### src/rtl/proc_fetch_unit_pkg.sv
// Shared TinyRV1 constants and types used by the fetch unit and its queues.
package proc_fetch_unit_pkg;

    localparam logic [31:0] RV_RESET_PC      = 32'h0000_0000;
    localparam logic [31:0] RV_INST_INVALID  = 32'h0000_0000;
    localparam logic [31:0] RV_INST_BYTES    = 32'd4;

    typedef struct packed {
        logic [31:0] inst;
        logic [31:0] pc;
    } fetch_entry_t;

    function automatic logic [31:0] next_seq_pc(input logic [31:0] pc);
        return pc + RV_INST_BYTES;
    endfunction

endpackage

### src/rtl/proc_fetch_queue.sv
// Circular FIFO with flush, full/empty flags and occupancy count.
module proc_fetch_queue #(
    parameter  int WIDTH = 64,
    parameter  int DEPTH = 2,
    localparam int PTR_W = (DEPTH > 1) ? $clog2(DEPTH) : 1,
    localparam int CNT_W = $clog2(DEPTH + 1)
) (
    input  logic             clk,
    input  logic             rst_n,
    input  logic             i_enq,
    input  logic [WIDTH-1:0] i_enq_data,
    input  logic             i_deq,
    input  logic             i_flush,
    output logic [WIDTH-1:0] o_head,
    output logic             o_full,
    output logic             o_empty,
    output logic [CNT_W-1:0] o_count
);

    logic [WIDTH-1:0] r_mem [DEPTH];
    logic [PTR_W-1:0] r_head;
    logic [PTR_W-1:0] r_tail;
    logic [CNT_W-1:0] r_count;
    logic             w_push;
    logic             w_pop;

    function automatic logic [PTR_W-1:0] ptr_inc(input logic [PTR_W-1:0] p);
        return (p == PTR_W'(DEPTH - 1)) ? '0 : p + PTR_W'(1);
    endfunction

    assign o_full  = (r_count == CNT_W'(DEPTH));
    assign o_empty = (r_count == '0);
    assign o_count = r_count;
    assign o_head  = r_mem[r_head];

    // A full queue still accepts a write when the head leaves in the same cycle.
    assign w_push = i_enq & (~o_full | i_deq) & ~i_flush;
    assign w_pop  = i_deq & ~o_empty & ~i_flush;

    always_ff @(posedge clk or negedge rst_n) begin
        if (!rst_n) begin
            r_head  <= '0;
            r_tail  <= '0;
            r_count <= '0;
        end else if (i_flush) begin
            r_head  <= '0;
            r_tail  <= '0;
            r_count <= '0;
        end else begin
            if (w_push) r_tail <= ptr_inc(r_tail);
            if (w_pop)  r_head <= ptr_inc(r_head);
            if (w_push && !w_pop)      r_count <= r_count + CNT_W'(1);
            else if (w_pop && !w_push) r_count <= r_count - CNT_W'(1);
        end
    end

    always_ff @(posedge clk) begin
        if (w_push) r_mem[r_tail] <= i_enq_data;
    end

endmodule

### src/rtl/proc_fetch_reg_en.sv
// Register primitive with load enable and asynchronous active-low reset.
module proc_fetch_reg_en #(
    parameter int             W         = 32,
    parameter logic [W-1:0]   RESET_VAL = '0
) (
    input  logic         clk,
    input  logic         rst_n,
    input  logic         i_en,
    input  logic [W-1:0] i_d,
    output logic [W-1:0] o_q
);

    always_ff @(posedge clk or negedge rst_n) begin
        if (!rst_n) begin
            o_q <= RESET_VAL;
        end else if (i_en) begin
            o_q <= i_d;
        end
    end

endmodule

### src/rtl/proc_fetch_unit.sv
// Instruction fetch: issues sequential fetches, buffers responses for decode,
// and squashes in-flight fetches on redirect.
module proc_fetch_unit
    import proc_fetch_unit_pkg::*;
#(
    parameter logic [31:0] RESET_PC = RV_RESET_PC,
    parameter int          DEPTH    = 2
) (
    input  logic        clk,
    input  logic        rst,
    output logic        imemreq_val,
    input  logic        imemreq_rdy,
    output logic [31:0] imemreq_addr,
    input  logic        imemresp_val,
    input  logic [31:0] imemresp_data,
    input  logic        redirect_val,
    input  logic [31:0] redirect_pc,
    output logic        f2d_val,
    input  logic        f2d_rdy,
    output logic [31:0] f2d_inst,
    output logic [31:0] f2d_pc
);

    localparam int CNT_W = $clog2(DEPTH + 1);
    localparam int SUM_W = CNT_W + 1;

    logic [31:0]      w_pc;
    logic [31:0]      w_pc_next;
    logic             w_pc_en;
    logic [CNT_W-1:0] w_outst;
    logic [CNT_W-1:0] w_outst_next;
    logic             w_outst_en;
    logic [CNT_W-1:0] w_drop;
    logic [CNT_W-1:0] w_drop_next;
    logic             w_drop_en;

    logic             w_fire;
    logic             w_resp;
    logic             w_keep;
    logic             w_f2d_fire;
    logic [SUM_W-1:0] w_used;

    logic [31:0]      w_pend_head;
    logic             w_pend_full;
    logic             w_pend_empty;
    logic [CNT_W-1:0] w_pend_count;
    fetch_entry_t     w_inst_head;
    fetch_entry_t     w_inst_in;
    logic             w_inst_full;
    logic             w_inst_empty;
    logic [CNT_W-1:0] w_inst_count;
    logic             w_unused_flags;

    assign w_unused_flags = &{1'b0, w_pend_full, w_pend_count, w_inst_full};

    // A response is only meaningful when a request is pending for it.
    assign w_resp     = imemresp_val & ~w_pend_empty;
    assign w_keep     = w_resp & (w_drop == '0) & ~redirect_val;
    assign w_f2d_fire = f2d_val & f2d_rdy;

    // Credit check: in-flight plus buffered, less what decode takes now, must leave room.
    assign w_used = SUM_W'(w_outst) + SUM_W'(w_inst_count) - SUM_W'(w_f2d_fire);
    assign imemreq_val  = rst & ~redirect_val & (w_used < SUM_W'(DEPTH));
    assign imemreq_addr = w_pc;
    assign w_fire       = imemreq_val & imemreq_rdy;

    assign w_pc_en   = redirect_val | w_fire;
    assign w_pc_next = redirect_val ? redirect_pc : next_seq_pc(w_pc);

    assign w_outst_en   = w_fire ^ w_resp;
    assign w_outst_next = w_fire ? (w_outst + CNT_W'(1)) : (w_outst - CNT_W'(1));

    always_comb begin
        w_drop_en   = 1'b0;
        w_drop_next = w_drop;
        if (redirect_val) begin
            w_drop_en   = 1'b1;
            w_drop_next = w_outst - CNT_W'(w_resp);
        end else if (w_resp && (w_drop != '0)) begin
            w_drop_en   = 1'b1;
            w_drop_next = w_drop - CNT_W'(1);
        end
    end

    proc_fetch_reg_en #(.W(32), .RESET_VAL(RESET_PC)) u_pc_reg (
        .clk   (clk),
        .rst_n (rst),
        .i_en  (w_pc_en),
        .i_d   (w_pc_next),
        .o_q   (w_pc)
    );

    proc_fetch_reg_en #(.W(CNT_W), .RESET_VAL('0)) u_outst_reg (
        .clk   (clk),
        .rst_n (rst),
        .i_en  (w_outst_en),
        .i_d   (w_outst_next),
        .o_q   (w_outst)
    );

    proc_fetch_reg_en #(.W(CNT_W), .RESET_VAL('0)) u_drop_reg (
        .clk   (clk),
        .rst_n (rst),
        .i_en  (w_drop_en),
        .i_d   (w_drop_next),
        .o_q   (w_drop)
    );

    // Pending-PC queue is never flushed: squashed responses still pop it.
    proc_fetch_queue #(.WIDTH(32), .DEPTH(DEPTH)) u_pend_q (
        .clk        (clk),
        .rst_n      (rst),
        .i_enq      (w_fire),
        .i_enq_data (w_pc),
        .i_deq      (w_resp),
        .i_flush    (1'b0),
        .o_head     (w_pend_head),
        .o_full     (w_pend_full),
        .o_empty    (w_pend_empty),
        .o_count    (w_pend_count)
    );

    assign w_inst_in = '{inst: imemresp_data, pc: w_pend_head};

    proc_fetch_queue #(.WIDTH($bits(fetch_entry_t)), .DEPTH(DEPTH)) u_inst_q (
        .clk        (clk),
        .rst_n      (rst),
        .i_enq      (w_keep),
        .i_enq_data (w_inst_in),
        .i_deq      (w_f2d_fire),
        .i_flush    (redirect_val),
        .o_head     (w_inst_head),
        .o_full     (w_inst_full),
        .o_empty    (w_inst_empty),
        .o_count    (w_inst_count)
    );

    assign f2d_val  = ~w_inst_empty;
    assign f2d_inst = f2d_val ? w_inst_head.inst : RV_INST_INVALID;
    assign f2d_pc   = w_inst_head.pc;

endmodule

### config.mk
export PLATFORM = asap7
export DESIGN_NAME = proc_fetch_unit
export DESIGN_NICKNAME = d
export VERILOG_FILES = /design/src/rtl/proc_fetch_unit_pkg.sv /design/src/rtl/proc_fetch_queue.sv /design/src/rtl/proc_fetch_reg_en.sv /design/src/rtl/proc_fetch_unit.sv
export SDC_FILE = /design/constraint.sdc
export NUM_CORES = 1
export LEC_CHECK = 0
export BUFFER_PORTS_ARGS = -buffer_cell BUFx2_ASAP7_75t_R
export CAP_MARGIN = 20
export CORE_ASPECT_RATIO = 1.2
export CORE_MARGIN = 1.5
export CORE_UTILIZATION = 48
export CORNER = BC
export DETAILED_ROUTE_END_ITERATION = 7
export PLACE_DENSITY = 0.81
export SYNTH_ARGS = -nofsm -noshare
export SYNTH_HDL_FRONTEND = slang
export SYNTH_SLANG_ARGS = --single-unit
### constraint.sdc
# times in ps, capacitances in fF
create_clock -name clk -period 310 [get_ports clk]
set_input_delay 62 -clock clk [delete_from_list [all_inputs] [get_ports clk]]
set_output_delay 62 -clock clk [all_outputs]
set_load 1 [all_outputs]
==> results of run 1 <==
cell type report:
cell class | count | area share [%]
Sequential cell | 236 | 38.82
Timing Repair Buffer | 243 | 10.02
Multi-Input combinational cell | 778 | 40.64
Tap cell | 146 | 2.274
Inverter | 144 | 3.364
Clock inverter | 3 | 0.1324
Clock buffer | 47 | 3.723
Tie cell | 44 | 1.028
sequential cells by signal, indices dropped and copies added, names as in the netlist:
register / flops
u_pend_q.r_tail: 1
u_pc_reg.o_q: 32
u_pend_q.o_count: 2
u_pend_q.r_mem: 64
u_inst_q.o_count: 2
u_drop_reg.o_q: 2
u_inst_q.r_head: 1
u_outst_reg.o_q: 2
u_pend_q.r_head: 1
u_inst_q.r_tail: 1
u_inst_q.r_mem: 128
final timing paths:
kind | end | slack [ps] | cells after the start | start
worst max-delay path | f2d_inst[0] | 15 | 5 | u_inst_q.o_count[0]
worst min-delay path | u_pc_reg.o_q[24] | 5 | 2 | redirect_pc[24]
worst max register to register | u_pc_reg.o_q[21] | 37 | 5 | u_pc_reg.o_q[2]
worst min register to register | u_inst_q.r_mem[1][47] | 45 | 2 | u_inst_q.r_mem[1][47]
max in group asynchronous | u_pc_reg.o_q[12] | 262 | 2 | rst
min in group asynchronous | u_pc_reg.o_q[27] | 16 | 2 | rst
cells by family after synthesis:
family | Yosys count
other | 1
flip-flops | 236
XOR/XNOR | 16
buffers and inverters | 227
AO/OA/AOI/OAI | 367
AND/OR/NAND/NOR | 395
per-stage QoR:
| step | hold WS (ps) | setup slack, ps |
|---|---|---|
| 2_1_floorplan | 44.08 | 84.48 |
| 3_3_place_gp | 44.72 | 44.91 |
| 3_5_place_dp | 44.79 | 44.84 |
| 4_1_cts | 0.05863 | 6.439 |
| 5_1_grt | 0.2709 | 1.057 |
| 6_report | 5.177 | 15.15 |
cell usage in the layout (no fill, tap or decap), types with 14 or more instances in the layout:
cell and n:
OR3x1 16, NAND2x1 230, OA211x2 38, BUFx3 24
AO21x1 97, XNOR2x2 15, NOR2x1 78, OR4x1 15
AND2x2 16, DFFHQNx1 192, INVx1 144, TIEHIx1 44
BUFx8 26, BUFx2 218, OR2x2 14, OA21x2 200
DFFASRHQNx1 44
power by group:
part | internal (mW) | switching (mW)
clock | 0.564 | 0.414
combinational | 0.0677 | 0.0686
sequential | 1.11 | 0.0161
total | 1.74 | 0.499
cells in the mapped netlist, drive strengths merged, types with 15 or more instances:
cell type	instances
NAND2	230
OA21	200
DFFHQN	192
INV	144
AO21	97
BUF	83
NOR2	78
DFFASRHQN	44
OA211	38
OR4	20
AND2	16
OR3	16
OR2	15
XNOR2	15
critical path, cell delays in order, from the launching register on:
cell         delay [ps]
DFFASRHQNx1          43
BUFx6f               17
NAND2x1              10
BUFx4f               23
OA211x2              40
BUFx2                16
metal layers:
metal / GRT usage (%) / part of all wire, %
M2: 19.08 / 39
M3: 16.33 / 47
M4: 2.680 / 11
M5: 1.596 / 2.7
M6: 0 / 0
M7: 0 / 0
what timing repair did:
action / 4_1_cts / 5_1_grt
resized for setup: 0 / 1
hold endpoints to repair: 38 / 19
endpoints found under the setup margin: 58 / 17
setup buffers: 4 / 2
hold buffers: 29 / 13
pin swaps: 0 / 2
==> flow_summary_export.csv, run 1 <==
group,metric,value,unit
run_status,status,"finished, final reports clean",
worst_setup_path,cp-end-kind,"output pin",
floorplanning,die_area,455.1,sq um
floorplanning,boundaryPins,168,
synth,yosys.area_share.simple,22.07,%
clocking,clk_latency,75,ps
timing,fmax,3392,MHz
floorplanning,core-area,328.9,sq um
clocking,numCtsBuffers,28,
floorplanning,die_h,23.07,um
route,drtPass1Iterations,4,
route,wl_m4,359,um
synth,async_reset_ff_share,18.64,%
synth,synth-xor-area-share,1.593,%
layout,nFillCells,1631,
clocking,cts_root_buf,"BUFx4",
synth,syn_area,161.1,sq um
route,drtIter0Drc,240,
route,drt_wl_total,3.158,mm
placed_design,port_buffers,167,
timing,hold_viol,0,
placed_design,dp_cells,1543,
synth,synth_comb_area_leader,"compound AO/OA/AOI/OAI gates",
clocking,clock-sinks,236,
layout,diodes,0,
route,wl_m3,1.477,mm
route,via_per_inst,6.674,
timing,fin_skew,5.989,ps
route,ant_nets,0,
global_routing,grt_usage,8.132,%
global_routing,grt_pass1_wl,4.985,mm
clocking,path_clk_slew,12,ps
clocking,cts_tree,"done",
global_routing,grt_start_max_net_pins,54,
power,power_density,11980,mW/mm^2
synth,synth_fa_ha_area_share,0,%
floorplanning,die_w,19.73,um
power,power,2.242,mW
global_routing,first_global_vias,10050,
synth,ys_ff_latch,236,
power,p_leak,128.2,nW
worst_setup_path,crit_arrival,233,ps
layout,fin_util,56.92,%
layout,final_cells,1641,
timing,min_period,294.8,ps
synth,yosysTopAreaCell,"DFFHQNx1",
layout,design_area,187.2,sq um
layout,regArea,72.67,sq um
floorplanning,fp-row-count,73,
synth,seq_area_frac_synth,45.10,%
synth,yosys_warnings,1,
layout,fin_nets,1545,
worst_setup_path,cp.required,248,ps
timing,rsz0062_at_grt,"no",
synth,synth_compound_area_share,23.42,%
timing,fin_crit_sh,95.11,%
layout,drive_gt1_share,39.20,%
worst_hold_path,worst_hold_path_type,"input port to flop",
route,wl_m2,1.236,mm
timing,slew_viol_final,0,
route,vias,10950,
clocking,htree_levels,1,
synth,synth.area.top_cells,"DFFHQNx1, OA21x2, NAND2x1",
layout,multiInputGateArea,76.08,sq um
timing,tns,0,ps
layout,syn2layout_area_growth,16.19,%
synth,syn_inst,1242,
power,ir_drop,6755,uV
clocking,clk_path_buf_depth,3,
synth,synth_cell_type_count,36,
timing,slew_headroom,57.08,%
worst_setup_path,worstSetupStartpointType,"flop",
route,drc,0,
timing,finalSetupViolCount,0,
global_routing,overflow,0,
run,drv_cap,0,
synth,synth_top_cell_area_share,34.75,%
floorplanning,initial_core_util,48.99,%
route,wl_per_cell,1.924,um
placed_design,dpl_cell_area,176.3,sq um
placed_design,dp_hpwl,2.249,mm
worst_setup_path,critical_path_class,"flop to output pin",
worst_setup_path,path_max_fanout,33,
placed_design,globalplace.congestion,0.5303,
synth,synth_area_per_cell,0.1297,sq um
timing,worst_slew_pin_slew,137.3,ps
synth,synth-main-ff-cell,"DFFHQNx1",
Power figures use the tool's default switching activity.
==> run 2, diff against run 1 <==
ABC_AREA = 1   (was default)
==> run 2 against run 1 <==
Net effect:
- utilization is 1.9 points lower
- cell count up 2.7%
- hold slack gained 3.5 ps
- cell area up 6.2%
- critical endpoint is now f2d_inst[26]
==> flow_summary_export.csv, run 2 <==
group,metric,value,unit
synth,synth.most_common_cell,"DFFHQNx1",
synth,yosysTopAreaCell,"DFFHQNx1",
layout,syn2layout_area_growth,13.42,%
worst_setup_path,cp_top_family,"buffers and inverters",
route,wl_m3,1.566,mm
synth,ys_ff_latch,236,
route,wl_m2,1.307,mm
placed_design,dp_hpwl,2.406,mm
clocking,cts_tree,"done",
timing,slew_viol_final,0,
clocking,clk_path_buf_depth,3,
timing,worst_slew_pin_slew,156.5,ps
clocking,clk_latency,74,ps
route,via_per_inst,6.708,
power,ir_drop,7297,uV
layout,final_cell_mix,"BUFx2, DFFHQNx1, NOR2x1",
global_routing,grt_usage,8.198,%
route,drc,0,
route,drtIter0Drc,153,
synth,synth_fa_ha_area_share,0,%
worst_setup_path,critical_path_class,"flop to output pin",
worst_setup_path,path_max_fanout,33,
floorplanning,die_h,23.93,um
placed_design,globalplace.congestion,0.5491,
synth,synth_top_cells_by_count,"DFFHQNx1, NOR2x1, INVx1",
run,drv_cap,0,
timing,slew_headroom,51.10,%
synth,syn_area,175.2,sq um
layout,fin_nets,1582,
power,p_leak,112.6,nW
synth,synth-xor-area-share,1.739,%
clocking,htree_levels,1,
worst_setup_path,path_cells,"AND2x2 > INVx1 > BUFx4f > OA21x2 > OA21x2 > BUFx2",
route,vias,11300,
layout,regMostFlops,"u_inst_q.r_mem",
placed_design,port_buffers,167,
floorplanning,die_area,489.1,sq um
floorplanning,core-area,361.5,sq um
floorplanning,fp-row-count,77,
layout,multiInputGateArea,87.64,sq um
route,highest-signal-layer,"M5",
synth,synth_cell_type_count,34,
synth,synth.area.top_cells,"DFFHQNx1, DFFASRHQNx1, NOR2x1",
worst_setup_path,critPathBufInv,3,
synth,synth_compound_area_share,24.95,%
route,drt_wl_total,3.305,mm
layout,fin_util,54.98,%
synth,synth_comb_area_leader,"compound AO/OA/AOI/OAI gates",
worst_setup_path,worstSetupStartpointType,"flop",
synth,yosys.area_share.simple,23.27,%
worst_setup_path,slowest_stage,"DFFASRHQNx1",
route,drtPass1Iterations,3,
timing,finalSetupViolCount,0,
worst_setup_path,crit_arrival,234,ps
global_routing,grt_pass1_wl,5.332,mm
run_status,status,"finished, final reports clean",
layout,regArea,72.67,sq um
layout,nFillCells,1720,
synth,async_reset_ff_share,18.64,%
layout,diodes,0,
floorplanning,initial_core_util,48.47,%
synth,seq_area_frac_synth,41.47,%
layout,largest_register_ffs,128,
timing,fin_skew,5.190,ps
timing,fmax,3375,MHz
timing,fin_crit_sh,95.57,%
timing,tns,0,ps
layout,reg_top3,"u_inst_q.r_mem x128, u_pend_q.r_mem x64, u_pc_reg.o_q x32",
clocking,clock-sinks,236,
power,power,5.867,mW
clocking,cts_root_buf,"BUFx4",
layout,drive_gt1_share,30.44,%
placed_design,dp_slack,38.88,ps
worst_setup_path,cp-end-kind,"output pin",
synth,synth_top_cell_area_share,31.95,%
layout,final_common_cell,"BUFx2",
global_routing,overflow,0,
timing,rsz0062_at_grt,"no",
timing,min_period,296.3,ps
power,power_density,29520,mW/mm^2
clocking,path_clk_slew,12,ps
route,wl_per_cell,1.961,um
timing,hold_viol,0,
synth,yosys_warnings,1,
route,wl_m4,354,um
worst_setup_path,cp.required,248,ps
synth,syn_inst,1298,
worst_setup_path,cp_common_cell,"OA21x2",
floorplanning,boundaryPins,168,
synth,synth-main-ff-cell,"DFFHQNx1",
synth,synth_area_per_cell,0.1350,sq um
floorplanning,die_w,20.44,um
timing,worst_slack,13.74,ps
global_routing,grt_start_max_net_pins,65,
route,ant_nets,0,
clocking,numCtsBuffers,27,
worst_hold_path,worst_hold_path_type,"input port to flop",
worst_setup_path,max_stage_delay,43,ps
global_routing,first_global_vias,10760,
run 2: cell types whose count changed in the layout (fill, tap and decap cells not counted), sizes merged, moves of 74 or more:
cell and change:
NAND2 -189, AOI21 +74, NOR2 +93, OA21 -133
NAND3 +74, OAI21 +97
run 2: where the power goes:
group	internal, mW	switching [mW]
Clock	0.543	0.419
Sequential	2.10	0.362
Combinational	1.22	1.22
Total	3.86	2.00
run 2: final cells by class:
type | count | area share (%)
clock buffer | 44 | 3.353
clock inverter | 4 | 0.1541
inverter | 159 | 3.595
multi-input combinational | 815 | 44.10
sequential | 236 | 36.56
tap | 154 | 2.260
tie | 44 | 0.9684
timing repair buffer | 229 | 9.009
run 2: worst paths after layout:
| path | start | end | cells past startpoint | slack, ps |
|---|---|---|---|---|
| max in group asynchronous | rst | u_pc_reg.o_q[28] | 2 | 262 |
| setup / recovery | u_inst_q.o_count[0] | f2d_inst[26] | 6 | 14 |
| setup reg to reg | u_pend_q.o_count[0] | u_inst_q.r_mem[0][61] | 7 | 41 |
| hold / removal | imemresp_val | u_pend_q.o_count[1] | 3 | 9 |
| min in group asynchronous | rst | u_pc_reg.o_q[4] | 2 | 12 |
| hold reg to reg | u_pend_q.r_mem[0][7] | u_pend_q.r_mem[0][7] | 1 | 34 |
run 2: cells by family (layout without fill, tap and decap cells):
group / after synthesis / count (layout)
XOR/XNOR: 19 / 19
AO/OA/AOI/OAI: 414 / 414
flip-flops: 236 / 236
AND/OR/NAND/NOR: 382 / 382
other: 1 / 44
buffers and inverters: 246 / 436
run 2: stage by stage:
step / instance area [sq um] / std cells / hold slack, ps
final: 198.7 / 1685 / 8.680
after global routing: 198.7 / 1685 / 2.638
after CTS: 198.7 / 1685 / 4.404
after detailed placement: 189.6 / 1608 / 34.07
after global placement: 189.6 / 1608 / 33.96
after floorplan: 177.1 / 1341 / 33.06
run 2: what timing repair did:
action                                 in CTS  in global routing
setup buffers                               2                  0
setup endpoints to repair                  32                 33
resized for setup                           0                  4
hold buffers                               27                  0
endpoints found under the hold margin      27                  0
run 2: per-layer routing:
layer	vias to the layer above	track usage, %
M1	4569	-
M2	6089	18.98
M4	75	2.680
M3	570	16.78
M6	0	0
M5	0	1.519
M7	-	0
run 2: worst min-delay path, delay by kind of cell:
family | cells | cell delay (ps)
buffers and inverters | 1 | 13
AOI/OAI and AO/OA | 1 | 12
and+or+nand+nor | 1 | 8
